--- src/rtl/keypad_pkg.sv ---
// Shared types and helpers for the keypad reader.
// Scan FSM states, code width and one-hot decode.
package keypad_pkg;

    typedef enum logic [1:0] {
        IDLE      = 2'd0,
        CANDIDATE = 2'd1,
        PRESSED   = 2'd2
    } state_e;

    localparam int IDXW = 5;

    typedef struct packed {
        logic            valid;
        logic [IDXW-1:0] idx;
    } oh_t;

    function automatic int code_width(input int cols, input int rows);
        int n;
        n = cols * rows;
        return (n > 1) ? $clog2(n) : 1;
    endfunction

    // Index of the single set bit; valid only when exactly one bit is set.
    function automatic oh_t onehot_index(input logic [31:0] v);
        oh_t r;
        r.valid = (v != '0) && ((v & (v - 32'd1)) == '0);
        r.idx   = '0;
        for (int i = 0; i < 32; i++) begin
            if (v[i]) r.idx = IDXW'(i);
        end
        return r;
    endfunction

endpackage

--- src/rtl/keypad_reader_if.sv ---
// Key code valid/ready channel toward the consumer.
// master = keypad_reader, slave = consumer.
interface keypad_reader_if #(
    parameter int CW = 4
);
    logic [CW-1:0] key_code;
    logic          key_valid;
    logic          key_ready;

    modport master (
        output key_code,
        output key_valid,
        input  key_ready
    );

    modport slave (
        input  key_code,
        input  key_valid,
        output key_ready
    );
endinterface

--- src/rtl/sync_2ff.sv ---
// Two-flop synchroniser for asynchronous inputs.
// Reset value is the inactive level of the lines.
module sync_2ff #(
    parameter int               WIDTH   = 1,
    parameter logic [WIDTH-1:0] RST_VAL = '0
) (
    input  logic             clk,
    input  logic             rst,
    input  logic [WIDTH-1:0] d_i,
    output logic [WIDTH-1:0] q_o
);
    logic [WIDTH-1:0] s1_q;
    logic [WIDTH-1:0] s2_q;

    // Two-stage capture of the raw lines.
    always_ff @(posedge clk) begin
        if (rst) begin
            s1_q <= RST_VAL;
            s2_q <= RST_VAL;
        end else begin
            s1_q <= d_i;
            s2_q <= s1_q;
        end
    end

    assign q_o = s2_q;
endmodule

--- src/rtl/keypad_reader.sv ---
// Keypad receiver: samples rows per scanned column,
// debounces presses and emits one code per press.
module keypad_reader
    import keypad_pkg::*;
#(
    parameter int COLS           = 4,
    parameter int ROWS           = 4,
    parameter bit COL_ACTIVE_LOW = 1'b0,
    parameter bit ROW_ACTIVE_LOW = 1'b1,
    parameter int SETTLE         = 2,
    parameter int DEBOUNCE_SCANS = 3,
    parameter int RELEASE_SCANS  = 3
) (
    input  logic              clk,
    input  logic              rst,
    input  logic [COLS-1:0]   col,
    input  logic [ROWS-1:0]   row,
    keypad_reader_if.master   kif,
    output logic              key_held,
    output logic              overflow
);
    localparam int CW  = code_width(COLS, ROWS);
    localparam int RIW = (ROWS > 1) ? $clog2(ROWS) : 1;
    localparam int SCW = $clog2(SETTLE + 2);
    localparam int DW  = $clog2(DEBOUNCE_SCANS + 1);
    localparam int RW  = $clog2(RELEASE_SCANS + 1);
    localparam logic [ROWS-1:0] ROW_IDLE = ROW_ACTIVE_LOW ? '1 : '0;

    logic [ROWS-1:0] row_s;
    logic [ROWS-1:0] row_a;
    logic [COLS-1:0] col_c;
    logic [COLS-1:0] col_q;
    logic [SCW-1:0]  set_q, set_d;
    logic            chg;
    logic            strobe;
    oh_t             oh;
    logic            hit;
    logic [RIW-1:0]  s_row;

    state_e          state_q, state_d;
    logic [IDXW-1:0] cand_col_q, cand_col_d;
    logic [RIW-1:0]  cand_row_q, cand_row_d;
    logic [DW-1:0]   cnt_q, cnt_d;
    logic [RW-1:0]   rel_q, rel_d;
    logic            accept;
    logic [CW-1:0]   acc_code;

    logic [CW-1:0]   code_q, code_d;
    logic            valid_q, valid_d;
    logic            ovf_q, ovf_d;

    sync_2ff #(
        .WIDTH   (ROWS),
        .RST_VAL (ROW_IDLE)
    ) u_row_sync (
        .clk (clk),
        .rst (rst),
        .d_i (row),
        .q_o (row_s)
    );

    assign row_a = ROW_ACTIVE_LOW ? ~row_s : row_s;
    assign col_c = COL_ACTIVE_LOW ? ~col : col;
    assign chg   = (col_c != col_q);
    assign oh    = onehot_index(32'(col_q));

    // Strobe fires once when the column has been stable SETTLE cycles.
    assign strobe = !chg && (set_q == SCW'(SETTLE)) && oh.valid;

    // Settle counter: restart on change, run to SETTLE+1 and park there.
    always_comb begin
        set_d = set_q;
        if (chg) begin
            set_d = SCW'(1);
        end else if (set_q != '0 && set_q <= SCW'(SETTLE)) begin
            set_d = set_q + SCW'(1);
        end
    end

    // Lowest-index active row wins.
    always_comb begin
        hit   = 1'b0;
        s_row = '0;
        for (int i = ROWS - 1; i >= 0; i--) begin
            if (row_a[i]) begin
                hit   = 1'b1;
                s_row = RIW'(i);
            end
        end
    end

    assign acc_code = CW'(int'(oh.idx) * ROWS + int'(s_row));

    // Debounce FSM next state.
    always_comb begin
        state_d    = state_q;
        cand_col_d = cand_col_q;
        cand_row_d = cand_row_q;
        cnt_d      = cnt_q;
        rel_d      = rel_q;
        accept     = 1'b0;
        unique case (state_q)
            IDLE: begin
                if (strobe && hit) begin
                    cand_col_d = oh.idx;
                    cand_row_d = s_row;
                    rel_d      = '0;
                    if (DEBOUNCE_SCANS <= 1) begin
                        state_d = PRESSED;
                        accept  = 1'b1;
                        cnt_d   = '0;
                    end else begin
                        state_d = CANDIDATE;
                        cnt_d   = DW'(1);
                    end
                end
            end
            CANDIDATE: begin
                if (strobe && oh.idx == cand_col_q) begin
                    if (!hit) begin
                        state_d = IDLE;
                        cnt_d   = '0;
                    end else if (s_row != cand_row_q) begin
                        cand_row_d = s_row;
                        cnt_d      = DW'(1);
                    end else if (cnt_q + DW'(1) >= DW'(DEBOUNCE_SCANS)) begin
                        state_d = PRESSED;
                        accept  = 1'b1;
                        cnt_d   = '0;
                        rel_d   = '0;
                    end else begin
                        cnt_d = cnt_q + DW'(1);
                    end
                end
            end
            PRESSED: begin
                if (strobe && oh.idx == cand_col_q) begin
                    if (hit) begin
                        rel_d = '0;
                    end else if (rel_q + RW'(1) >= RW'(RELEASE_SCANS)) begin
                        state_d = IDLE;
                        rel_d   = '0;
                    end else begin
                        rel_d = rel_q + RW'(1);
                    end
                end
            end
            default: begin
                state_d = IDLE;
            end
        endcase
    end

    // Output register: load on accept if there is room, else flag overflow.
    always_comb begin
        code_d  = code_q;
        valid_d = valid_q;
        ovf_d   = ovf_q;
        if (accept) begin
            if (!valid_q || kif.key_ready) begin
                code_d  = acc_code;
                valid_d = 1'b1;
            end else begin
                ovf_d = 1'b1;
            end
        end else if (valid_q && kif.key_ready) begin
            valid_d = 1'b0;
        end
    end

    // State and datapath registers.
    always_ff @(posedge clk) begin
        if (rst) begin
            col_q      <= '0;
            set_q      <= '0;
            state_q    <= IDLE;
            cand_col_q <= '0;
            cand_row_q <= '0;
            cnt_q      <= '0;
            rel_q      <= '0;
            code_q     <= '0;
            valid_q    <= 1'b0;
            ovf_q      <= 1'b0;
        end else begin
            col_q      <= col_c;
            set_q      <= set_d;
            state_q    <= state_d;
            cand_col_q <= cand_col_d;
            cand_row_q <= cand_row_d;
            cnt_q      <= cnt_d;
            rel_q      <= rel_d;
            code_q     <= code_d;
            valid_q    <= valid_d;
            ovf_q      <= ovf_d;
        end
    end

    assign kif.key_code  = code_q;
    assign kif.key_valid = valid_q;
    assign key_held      = (state_q == PRESSED);
    assign overflow      = ovf_q;
endmodule

--- src/flat_wrapper.sv ---
// flat-port wrapper written by rule: the top's interface ports become plain ports
module keypad_reader_flat import keypad_pkg::*;
#(
    parameter int COLS           = 4,
    parameter int ROWS           = 4,
    parameter bit COL_ACTIVE_LOW = 1'b0,
    parameter bit ROW_ACTIVE_LOW = 1'b1,
    parameter int SETTLE         = 2,
    parameter int DEBOUNCE_SCANS = 3,
    parameter int RELEASE_SCANS  = 3
)
  (clk, rst, col, row, key_held, overflow, kif_key_code, kif_key_valid, kif_key_ready);
  keypad_reader_if #(.CW(4)) kif_i ();
  input  logic clk;
  input  logic rst;
  input  logic [COLS-1:0] col;
  input  logic [ROWS-1:0] row;
  output logic key_held;
  output logic overflow;
  output wire logic [$bits(kif_i.key_code)-1:0] kif_key_code;
  output wire logic [$bits(kif_i.key_valid)-1:0] kif_key_valid;
  input wire logic [$bits(kif_i.key_ready)-1:0] kif_key_ready;
  assign kif_key_code = kif_i.key_code;
  assign kif_key_valid = kif_i.key_valid;
  assign kif_i.key_ready = kif_key_ready;
  keypad_reader #(.COLS(COLS), .ROWS(ROWS), .COL_ACTIVE_LOW(COL_ACTIVE_LOW), .ROW_ACTIVE_LOW(ROW_ACTIVE_LOW), .SETTLE(SETTLE), .DEBOUNCE_SCANS(DEBOUNCE_SCANS), .RELEASE_SCANS(RELEASE_SCANS)) u_core (.clk(clk), .rst(rst), .col(col), .row(row), .kif(kif_i), .key_held(key_held), .overflow(overflow));
endmodule
--- config.mk ---
export PLATFORM = asap7
export DESIGN_NAME = keypad_reader_flat
export DESIGN_NICKNAME = d
export VERILOG_FILES = /design/src/rtl/keypad_pkg.sv /design/src/rtl/keypad_reader_if.sv /design/src/rtl/sync_2ff.sv /design/src/rtl/keypad_reader.sv /design/src/flat_wrapper.sv
export SDC_FILE = /design/constraint.sdc
export NUM_CORES = 1
export LEC_CHECK = 0
export ABC_AREA = 1
export BUFFER_PORTS_ARGS = -buffer_cell BUFx2_ASAP7_75t_R
export CAP_MARGIN = 25
export CORE_MARGIN = 1
export CORE_UTILIZATION = 35
export CORNER = WC
export CTS_BUF_LIST = BUFx8_ASAP7_75t_R BUFx16f_ASAP7_75t_R
export CTS_CLUSTER_SIZE = 8
export DETAILED_ROUTE_END_ITERATION = 6
export PLACE_DENSITY = 0.52
export SETUP_SLACK_MARGIN = 40.0
export SLEW_MARGIN = 25
export SYNTH_ARGS = -nofsm -noshare
export SYNTH_HDL_FRONTEND = slang
export SYNTH_SLANG_ARGS = --single-unit
--- constraint.sdc ---
# times in ps, capacitances in fF
create_clock -name clk -period 430 [get_ports clk]
set_input_delay 86 -clock clk [delete_from_list [all_inputs] [get_ports clk]]
set_output_delay 86 -clock clk [all_outputs]
set_load 1 [all_outputs]
Yosys cells after proc, flatten, opt, wreduce, memory -nomap -nowiden. Cells that the tools add are included.

Memories: 0. Bits in registers: 33. Bits in writable memories: 0. Output and inout bits: 7. Bits in latches: 0. Bits in read-only memories: 0.

Shift-type cells: 0. Multiply operators: 0. Magnitude comparators: 3. Multiplexer cells: 49. Equality and inequality tests: 18. Bitwise logic cells: 3. Reductions and logical operators: 27. $add $sub $neg: 5. Div/mod/pow operators: 0.

Operators with widths (count): $mux 2 (30); $and 4x32->32 (1); $logic_not 32->1 (1); $mux 1 (15); $ne 2x1->1 const B (7); $reduce_and 7->1 (2); $pmux 2 s3 (2); $pmux 2 s2 (2); $reduce_and 2->1 (4); $reduce_bool 2->1 (4); $logic_and 1x1->1 (7); $add 2x1->2 const B (3); $ne 2x2->1 const B (3); $ne 3x3->1 const B (2); $eq 2x5->1 (1); $reduce_and 5->1 (1); $sub 4x1->5 const B (1); $add 4x2->4 (1); $eq 2x2->1 const B (2); $ge 2x2->1 const B (2); $ne 4x4->1 (1); $not 4->4 (1); $reduce_bool 4->1 (1); $reduce_and 3->1 (1); 9 further kinds (10).

Logic depth before layout (Yosys ltp). Gate-level depths: netlist (run 1).

Depth in word-level cells: 12. Depth in mapped cells: 11.

Cells and area by module. Synthesis (run 1) repeated with hierarchy kept, for this count alone.

Cell total of the unflattened synthesis: 216. Area total of the unflattened synthesis: 28.227 um^2.

Modules (own cells, without submodules): keypad_reader (area an instance 24.261 um^2, cells each 191, times used 1); sync_2ff (area an instance 3.966 um^2, cells each 25, times used 1).

Worst setup path after synthesis (run 1). OpenSTA, ideal clock, no wires.

Path kind: register to register. From: reg u_core.col_q[3]. To: reg u_core.rel_q[1]. Buffers on the path: 0. Cell stages (with the launch flop): 9. Data arrival time: 375.2 ps. Clock period less this slack: 405.1 ps. Required time: 400.1 ps. Setup time: 29.9 ps. Path slack: 24.9 ps. Cells stage by stage: DFFHQNx1 NAND2x2 XOR2x2 NAND2x2 NOR2x2 AOI21x1 NOR2x1 AO21x1 AOI21x1.

Word-level cells in the longest chain between the ends: 8. Elaborated cells on any way between the ends: 17.

Ends and longest elaborated chain: from (decl) (line keypad_reader.sv:32) `logic [COLS-1:0] col_q;`; from (signal assigned) (line keypad_reader.sv:185) `col_q <= col_c;`; $sub 4x1->5 (line keypad_pkg.sv:27) `r.valid = (v != '0) && ((v & (v - 32'd1)) == '0);`; $and 4x32->32 (line keypad_pkg.sv:27); $logic_not 32->1 (line keypad_pkg.sv:27); $logic_and 1x1->1 (line keypad_pkg.sv:27); $logic_and 1x1->1 (line keypad_reader.sv:68) `assign strobe = !chg && (set_q == SCW'(SETTLE)) && oh.valid;`; $logic_and 1x1->1, on equally long branches (line keypad_reader.sv:119, keypad_reader.sv:137, keypad_reader.sv:104); $ne 2x1->1 (no line); $reduce_and 7->1 (no line) (*); to (signal assigned) (line keypad_reader.sv:191) `rel_q <= rel_d;`; to (decl) (line keypad_reader.sv:44) `logic [RW-1:0] rel_q, rel_d;`.

Mark *: on every way between the ends. The rest lies on a longest branch, timed or not. A chain may end at the register's enable or synchronous reset.

Worst setup path in the final report (run 1).
From: reg u_core.col_q[3]. To: reg u_core.cand_row_q[1].

Word-level cells in the longest chain between the ends: 8. Elaborated cells on any way between the ends: 16.

Ends and longest elaborated chain: $sub 4x1->5 (line keypad_pkg.sv:27); $and 4x32->32 (line keypad_pkg.sv:27); $logic_not 32->1 (line keypad_pkg.sv:27); $logic_and 1x1->1 (line keypad_pkg.sv:27); $logic_and 1x1->1 (line keypad_reader.sv:68); $logic_and 1x1->1, on equally long branches (line keypad_reader.sv:119, keypad_reader.sv:104); $ne 2x1->1 (no line); $reduce_and 5->1 (no line) (*); to (signal assigned) (line keypad_reader.sv:189) `cand_row_q <= cand_row_d;`; to (decl) (line keypad_reader.sv:42) `logic [RIW-1:0] cand_row_q, cand_row_d;`.

Marked as above.

==> results.yml, run 1 <==
outcome:
  outcome: "completed"
clock_network:
  clock-sinks: 30
  clk_transition_reported_paths_ps: 21
  clk_path_buf_depth: 2
  htree_levels: 2
  ctsHoldBuffers: 0
  worstSkewPairLatency_ps: 66
  numCtsBuffers: 5
  cts_tree: "built"
  cts_root_buffer: "BUFx8"
grt:
  grt_pass1_vias: 1572
  grt_pass1_wl_um: 661
  grtUsageTotal: 0.04707
  grt_max_degree: 19
  globalRoute.totalOverflow: 0
route:
  post_drt_wl_per_cell_um: 1.308
  wl_um: 378
  antenna_left: 0
  wl_m2_um: 156
  m4_wirelength_um: 19
  first_pass_iters: 2
  vias: 1545
  drt-initial-drc-count: 21
  drc: 0
  wl_m3_um: 190
  vias_per_cell: 5.346
yosys:
  synthCells: 191
  synth_seq_area_share: 0.3492
  yosys_warnings: 1
  ys_seq_elements: 30
  yosys-top-cells-area: "DFFHQNx1, AOI21x1, NAND2x1"
  synth_area_sq_um: 25.05
  yosysTopAreaCellShare: 0.3492
  yosys.area.top_type: "DFFHQNx1"
  syn_nets: 202
  synthDistinctLibCells: 26
  syn_area_per_cell_sq_um: 0.1311
finish:
  postLayoutCellArea_sq_um: 30.34
  drive_gt1_frac: 0.3921
  final_cell_mix: "DFFHQNx1, BUFx2, INVx1"
  synthToLayoutAreaGrowth_pct: 21.13
  n_antenna_cell: 0
  fin_nets: 237
  layout_commonest_cell: "DFFHQNx1"
  postLayoutCoreUtil: 0.4303
sta:
  grt_setup_unrepaired: "yes"
  period_share: 0.9442
  hold_viol_final: 0
  setup-tns-final_ps: 0
  max_slew_margin: 0.5008
  setup_violations: 0
  slew_viol_final: 0
  fin_worst_skew_ps: 2.403
  max_freq_ghz: 2.463
  fin_crit_ps: 406.0
  tightestPinTransition_ps: 159.8
setup_path:
  max_stage_delay_ps: 106
  crit_path_end_kind: "flip-flop"
  arrival_ps: 448
  crit_required_ps: 472
  cp_max_fo: 4
  crit_chain: "NAND2x2 > XOR2x2 > NAND2x2 > NOR2x2 > AND3x4 > AOI21x1 > OAI21x1 > AOI21x1"
  path_delay_family: "simple AND/OR/NAND/NOR gates"
  crit_buf_inv: 0
  startpoint_type: "flip-flop"
  crit_path_top_delay_cell: "DFFHQNx1"
  critPathKind: "reg2reg"
job:
  cap_violations: 0
power_and_ir_drop:
  powerDensity_nw_per_um2: 4888
  leakage_nw: 372.3
  peakVddDrop_mv: 1.361
placed_design:
  place.gp.congestion: 0.5186
  detailed_place_hpwl_um: 299.2
  placed_area_sq_um: 28.24
  portBuffers: 17
floorplan:
  die_h_um: 10.46
  ios: 18
  rows: 31
  core-area_sq_um: 70.51
  start_util: 0.3552
  die_x_um: 10.46
  die_area_sq_um: 109.4
worst_hold_path:
  hp-class: "in2reg"
[registers in the layout, summed over array words and instances, names as in the netlist]
| name | flops |
|---|---|
| u_core.set_q | 2 |
| u_core.kif.key_valid | 1 |
| u_core.cnt_q | 2 |
| u_core.state_q | 2 |
| u_core.overflow | 1 |
| u_core.col_q | 4 |
| u_core.rel_q | 2 |
| u_core.u_row_sync.s1_q | 4 |
| u_core.u_row_sync.q_o | 4 |
| u_core.kif.key_code | 4 |
| u_core.cand_col_q | 2 |
| u_core.cand_row_q | 2 |
[stage by stage]
stage | worst slack (ps) | instances | hold WS [ps] | total power [mW]
2_1_floorplan | 26.69 | 191 | 67.36 | 0.08247
3_5_place_dp | 12.04 | 271 | 67.93 | 0.08529
3_3_place_gp | 14.84 | 271 | 67.50 | 0.08526
5_1_grt | 4.399 | 289 | 51.29 | 0.1527
4_1_cts | 19.31 | 287 | 53.17 | 0.1492
6_report | 24.01 | 289 | 54.34 | 0.1483
[report_power, final]
group / total [mW] / leakage, nW / internal, mW / switching, mW
sequential: 0.0677 / 83.7 / 0.0662 / 0.00136
clock: 0.0639 / 21.9 / 0.0384 / 0.0255
combinational: 0.0167 / 267 / 0.00737 / 0.00907
total: 0.148 / 372 / 0.112 / 0.0359
[synthesized netlist by cell type]
master,instances
AND4x1,2
INVx1,26
XOR2x2,2
INVx2,6
OR2x2,4
AO21x1,3
OA21x2,7
NAND2x1,19
NOR2x2,5
NAND3x1,8
BUFx2,3
INVx3,1
AND3x4,1
XNOR2x2,5
AND3x1,2
NOR3x1,2
AOI22x1,1
AOI211x1,1
AND2x4,1
NAND3x2,1
NOR2x1,14
AOI21x1,22
OAI21x1,10
NAND2x2,8
DFFHQNx1,30
AND2x2,7
[path summary, 6_finish.rpt]
kind | depth (start not counted) | slack (ps) | start | to
max | 8 | 24 | u_core.col_q[3] | u_core.cand_row_q[1]
min | 2 | 54 | col[1] | u_core.col_q[1]
max reg2reg | 8 | 24 | u_core.col_q[3] | u_core.cand_row_q[1]
min reg2reg | 1 | 68 | u_core.u_row_sync.s1_q[2] | u_core.u_row_sync.q_o[2]
[cell type report]
class | count | area [sq um]
Fill cell | 380 | 40.17
Multi-Input combinational cell | 125 | 14.71
Sequential cell | 30 | 8.748
Timing Repair Buffer | 31 | 2.304
Tap cell | 62 | 1.808
Inverter | 33 | 1.575
Clock buffer | 6 | 1.050
Clock inverter | 2 | 0.1458
[kinds of logic (layout without fill, tap and decap cells)]
family | count (synthesis) | count (layout) | synth area share
flip-flops | 30 | 30 | 0.3492
AND/OR/NAND/NOR | 74 | 74 | 0.3341
XOR/XNOR | 7 | 7 | 0.04482
buffers and inverters | 36 | 72 | 0.07101
AO/OA/AOI/OAI | 44 | 44 | 0.2008
[worst reg2reg max path: cells and delay by family (launching register included)]
family	cells	stage delay (ps)
simple gates	4	136
flops	1	106
compound gates	3	91
xor+xnor	1	49
[what timing repair did]
action	4_1_cts	5_1_grt
resized for setup	2	0
pin swaps	13	16
hold endpoints to repair	0	0
setup endpoints to repair	16	16
setup buffers	8	2
cloned	0	0
[per-layer routing]
metal	GRT usage	vias up	part of all wire
M2	0.09489	816	0.41
M3	0.09454	43	0.50
M6	0	0	0
M1	-	668	-
M5	0.01644	0	0.032
M7	0	-	0
M4	0.02351	18	0.050
(Power assumes the default switching activity.)
==> run 2, diff against run 1 <==
--- a/config.mk
+++ b/config.mk
@@ -8,13 +8,16 @@
 export ABC_AREA = 1
 export BUFFER_PORTS_ARGS = -buffer_cell BUFx2_ASAP7_75t_R
 export CAP_MARGIN = 25
+export CELL_PAD_IN_SITES_DETAIL_PLACEMENT = 1
+export CELL_PAD_IN_SITES_GLOBAL_PLACEMENT = 1
 export CORE_MARGIN = 1
 export CORE_UTILIZATION = 35
 export CORNER = WC
 export CTS_BUF_LIST = BUFx8_ASAP7_75t_R BUFx16f_ASAP7_75t_R
 export CTS_CLUSTER_SIZE = 8
 export DETAILED_ROUTE_END_ITERATION = 6
-export PLACE_DENSITY = 0.52
+export MAX_ROUTING_LAYER = M5
+export PLACE_DENSITY = 0.62
 export SETUP_SLACK_MARGIN = 40.0
 export SLEW_MARGIN = 25
 export SYNTH_ARGS = -nofsm -noshare
==> run 2 against run 1 <==
  * Combinational power up 4%
  * Clock skew about the same
  * Via count down 0.13%
  * Sequential share of layout area about the same
  * Clock power down 5.0%
  * Critical endpoint is now u_core.state_q[0]
  * Largest cell class unchanged
==> results.yml, run 2 (synthesized netlist as in run 1, its figures left out) <==
route:
  drt-initial-drc-count: 17
  vias_per_cell: 5.339
  antenna_left: 0
  wl_um: 424
  post_drt_wl_per_cell_um: 1.467
  drc: 0
  first_pass_iters: 3
  vias: 1543
setup_path:
  crit_path_top_delay_cell: "DFFHQNx1"
  timing.rr.end: "u_core.state_q[0]"
  path_delay_family: "simple AND/OR/NAND/NOR gates"
  ff2ff_path_depth: 9
  crit_required_ps: 474
  startpoint_type: "flip-flop"
  arrival_ps: 458
  crit_path_end_kind: "flip-flop"
  cp_max_fo: 4
  rrSetupSlack_ps: 16
  crit_buf_inv: 0
  crit_path_start: "u_core.col_q[2]"
  max_stage_delay_ps: 105
  crit_chain: "NAND2x2 > XOR2x2 > NAND2x2 > NOR2x2 > AOI21x1 > NOR2x1 > NAND2x1 > OAI21x1 > AOI21x1"
  timing.rr.start: "u_core.col_q[2]"
  critPathKind: "reg2reg"
floorplan:
  core-area_sq_um: 70.51
  start_util: 0.3552
  ios: 18
  die_x_um: 10.46
  die_area_sq_um: 109.4
  die_h_um: 10.46
  rows: 31
clock_network:
  ctsHoldBuffers: 0
  clk_path_buf_depth: 2
  htree_levels: 2
  cts_root_buffer: "BUFx8"
  numCtsBuffers: 5
  worstSkewPairLatency_ps: 66
  cts_tree: "built"
  clk_transition_reported_paths_ps: 20
  clock-sinks: 30
finish:
  final_cells: 289
  postLayoutCoreUtil: 0.4299
  n_antenna_cell: 0
  drive_gt1_frac: 0.3921
  layout_commonest_cell: "DFFHQNx1"
  synthToLayoutAreaGrowth_pct: 21.01
  fin_nets: 237
  multi_input_area_sq_um: 14.70
  n_fill_cell: 457
  register_area_sq_um: 8.748
  final_cell_mix: "DFFHQNx1, INVx1, BUFx2"
grt:
  grt_pass1_wl_um: 728
  grt_pass1_vias: 1613
  grtUsageTotal: 0.06866
  grt_max_degree: 13
  globalRoute.totalOverflow: 0
worst_hold_path:
  hold_path_depth: 2
  hp-class: "in2reg"
  hold_path_end: "u_core.col_q[0]"
  min_from: "col[0]"
placed_design:
  dp.cells: 270
  portBuffers: 17
  place.gp.congestion: 0.5526
  detailed_place_hpwl_um: 351.3
sta:
  tightestPinTransition_ps: 156.0
  setup_violations: 0
  max_freq_ghz: 2.417
  period_share: 0.9620
  grt_setup_unrepaired: "yes"
  fin_crit_ps: 413.7
  fin_worst_skew_ps: 2.450
  slew_viol_final: 0
  max_slew_margin: 0.5126
  hold_viol_final: 0
  setup-tns-final_ps: 0
job:
  cap_violations: 0
power_and_ir_drop:
  powerDensity_nw_per_um2: 4808
  peakVddDrop_mv: 1.640
  leakage_nw: 370.8
outcome:
  outcome: "completed"
run 2: cell type report:
cell class	instances	area share
repair buffers	31	0.07648
multi-input cells	125	0.4848
inverters	33	0.05243
clock buffers	6	0.03463
well taps	62	0.05964
flip-flops and latches	30	0.2886
clock inverters	2	0.003367
run 2: how the worst max path moves through the flow:
stage	end	slack (ps)	cells past startpoint
detailed placement	u_core.rel_q[0]	-1	8
global route	u_core.state_q[1]	-3	9
finish	u_core.state_q[0]	16	9
global placement	u_core.rel_q[0]	7	8
CTS	u_core.state_q[0]	13	10
floorplan	u_core.rel_q[1]	27	8
run 2: metal layers:
layer  vias up  share of wire  routed length [um]  track usage
M7           -              0                   0            -
M1         669              -                   -            -
M6           0              0                   0            -
M2         824           0.40                 169       0.1025
M4          11          0.035                  15      0.01874
M3          39           0.54                 229       0.1166
M5           0          0.024                  10      0.01683
run 2: worst reg2reg max path, stage by stage (launching register included):
cell and delay, ps:
DFFHQNx1 105, NAND2x2 43, XOR2x2 51, NAND2x2 20
NOR2x2 26, AOI21x1 44, NOR2x1 31, NAND2x1 32
OAI21x1 20, AOI21x1 19
run 2: where the power goes:
part | internal (mW) | total [mW] | switching, mW | leakage [nW]
combinational | 0.00756 | 0.0173 | 0.00949 | 266
sequential | 0.0663 | 0.0677 | 0.00135 | 83.7
clock | 0.0377 | 0.0607 | 0.0230 | 20.9
run 2: through the flow:
stage	cell area [sq um]	worst slack [ps]	hold WS [ps]	total power, mW
final	30.31	16.32	54.84	0.1457
after global routing	30.31	-2.793	54.09	0.1498
after CTS	30.15	13.42	54.84	0.1468
after detailed placement	28.17	-1.383	68.35	0.08535
after global placement	28.17	7.423	67.70	0.08503
after floorplan	25.12	26.69	67.36	0.08247
run 2: what timing repair did:
item	4_1_cts	5_1_grt
gates resized for setup	3	1
setup buffers	9	2
pin swaps	11	10
setup endpoints to repair	16	16
==> run 3, diff against run 2 <==
--- a/config.mk
+++ b/config.mk
@@ -17,9 +17,11 @@
 export CTS_CLUSTER_SIZE = 8
 export DETAILED_ROUTE_END_ITERATION = 6
 export MAX_ROUTING_LAYER = M5
-export PLACE_DENSITY = 0.62
+export PLACE_DENSITY = 0.61
 export SETUP_SLACK_MARGIN = 40.0
 export SLEW_MARGIN = 25
 export SYNTH_ARGS = -nofsm -noshare
 export SYNTH_HDL_FRONTEND = slang
+export SYNTH_HIERARCHICAL = 1
+export SYNTH_MINIMUM_KEEP_SIZE = 0
 export SYNTH_SLANG_ARGS = --single-unit
==> run 3 against run 2 <==
  * Via count increased by 11%
  * Combinational power is 24% higher
  * First-iteration DRC count shrank 29%
  * Worst hold slack got worse by 8.2 ps
  * Synthesized cell count up 13%
  * Critical path type unchanged
==> results.yml, run 3 <==
route:
  wl_um: 435
  vias_per_cell: 5.399
  antenna_left: 0
  post_drt_wl_per_cell_um: 1.377
  vias: 1706
  first_pass_iters: 2
  drt-initial-drc-count: 12
  drc: 0
floorplan:
  die_h_um: 10.98
  die_x_um: 10.98
  die_area_sq_um: 120.6
  ios: 18
  start_util: 0.3667
  core-area_sq_um: 76.98
  rows: 32
sta:
  fin_worst_skew_ps: 3.820
  worst_slack_ps: 11.09
  tightestPinTransition_ps: 92.04
  grt_setup_unrepaired: "yes"
  slew_viol_final: 0
  whs_ps: 46.62
  fin_crit_ps: 418.9
  max_freq_ghz: 2.387
  max_slew_margin: 0.7124
  hold_viol_final: 0
  period_share: 0.9742
  setup_violations: 0
finish:
  n_fill_cell: 500
  final_cell_mix: "INVx1, DFFHQNx1, BUFx2"
  drive_gt1_frac: 0.3968
  n_antenna_cell: 0
  synthToLayoutAreaGrowth_pct: 20.35
  layout_commonest_cell: "INVx1"
  postLayoutCellArea_sq_um: 33.97
  fin_nets: 262
grt:
  grtUsageTotal: 0.06345
  grt_pass1_wl_um: 757
  globalRoute.totalOverflow: 0
  grt_pass1_vias: 1718
  grt_max_degree: 12
clock_network:
  clock-sinks: 30
  cts_tree: "built"
  worstSkewPairLatency_ps: 67
  clk_transition_reported_paths_ps: 23
  clk_path_buf_depth: 2
  ctsHoldBuffers: 0
  numCtsBuffers: 5
  cts_root_buffer: "BUFx8"
  htree_levels: 2
power_and_ir_drop:
  powerDensity_nw_per_um2: 5034
  p_clk_frac: 0.481
  finalPower_mw: 0.1710
  p_seq_frac: 0.393
  comb_power_share: 0.125
  p_sw_frac: 0.2286
  leakage_nw: 406.5
  power.internal_mw: 0.1315
  peakVddDrop_mv: 1.486
  netSwitchingPower_mw: 0.03909
placed_design:
  portBuffers: 17
  placed_area_sq_um: 31.70
  place.gp.congestion: 0.5465
  pre_cts_slack_ps: 0.1804
  detailed_place_hpwl_um: 364.7
setup_path:
  crit_path_end_kind: "flip-flop"
  arrival_ps: 464
  startpoint_type: "flip-flop"
  rrSetupSlack_ps: 11
  critPathKind: "reg2reg"
  cp_max_fo: 5
  crit_required_ps: 475
yosys:
  syn_area_per_cell_sq_um: 0.1307
  synthArstFlopShare: 0
  ys_top_cells_by_count: "INVx1, DFFHQNx1, OAI21x1"
  synthCells: 216
  synth_seq_area_share: 0.3099
  ys_seq_elements: 30
  yosysTopAreaCellShare: 0.3099
  synthDistinctLibCells: 27
  yosysMostFrequentCell: "INVx1"
  syn_nets: 227
  yosys.area.top_type: "DFFHQNx1"
  synth_area_sq_um: 28.23
  yosys_warnings: 34
  synth_ff_type: "DFFHQNx1"
  yosys-top-cells-area: "DFFHQNx1, OAI21x1, AOI21x1"
outcome:
  outcome: "completed"
worst_hold_path:
  hp-class: "in2reg"
job:
  cap_violations: 0
## run 3: worst max-delay path, cell delays in order (launching register included)
cell and delay [ps]:
DFFHQNx1 88, BUFx3 43, XOR2x2 51, NAND2x1 14, NOR2x1 28, NAND2x2 28, OAI21x1 50, NAND3x2 37
BUFx2 41, AOI21x1 16
## run 3: area by class of cell
type | instances | area [sq um] | share of cell area
repair buffers | 33 | 2.522 | 0.07425
clock buffers | 7 | 1.516 | 0.04464
clock inverters | 1 | 0.07290 | 0.002146
flip-flops and latches | 30 | 8.748 | 0.2575
inverters | 45 | 2.187 | 0.06438
multi-input cells | 136 | 17.06 | 0.5021
well taps | 64 | 1.866 | 0.05494
## run 3: per-layer routing
| layer | global-route usage | wire length [um] | up-vias |
|---|---|---|---|
| M5 | 0.01543 | 9 | 0 |
| M7 | - | 0 | - |
| M4 | 0.01652 | 16 | 9 |
| M1 | - | - | 736 |
| M2 | 0.1117 | 203 | 924 |
| M6 | - | 0 | 0 |
| M3 | 0.09411 | 205 | 37 |
## run 3: worst paths after layout
check | start | endpoint | cells past startpoint
setup / recovery | u_core/col_q[1] | u_core/cnt_q[1] | 9
hold / removal | row[3] | u_core/u_row_sync/s1_q[3] | 3
setup reg to reg | u_core/col_q[1] | u_core/cnt_q[1] | 9
hold reg to reg | u_core/u_row_sync/s1_q[0] | u_core/u_row_sync/q_o[0] | 1
## run 3: repair_timing
action,in CTS,in global routing
setup endpoints to repair,16,17
resized for setup,5,1
pin swaps,8,7
setup buffers,3,3
## run 3: logic make-up after synthesis
family | synth area share
AOI/OAI and AO/OA | 0.2040
buffers and inverters | 0.09401
xor gates and xnor gates | 0.06921
DFF | 0.3099
and+or+nand+nor | 0.3228
## run 3: power groups by stage
stage                     logic [mW]  registers (mW)  clock network [mW]
final                         0.0215          0.0673              0.0823
after global routing          0.0226          0.0673              0.0856
after CTS                     0.0215          0.0673              0.0834
after detailed placement      0.0207          0.0696                   0
after global placement        0.0206          0.0696                   0
after floorplan               0.0173          0.0694                   0
## run 3: per-stage QoR
step | util | setup TNS, ps | instances
after floorplan | - | 0 | 216
after global placement | 0.4117 | 0 | 302
after detailed placement | 0.4117 | 0 | 302
after CTS | 0.4375 | 0 | 313
after global routing | 0.4413 | -24.70 | 316
final | 0.4413 | 0 | 316
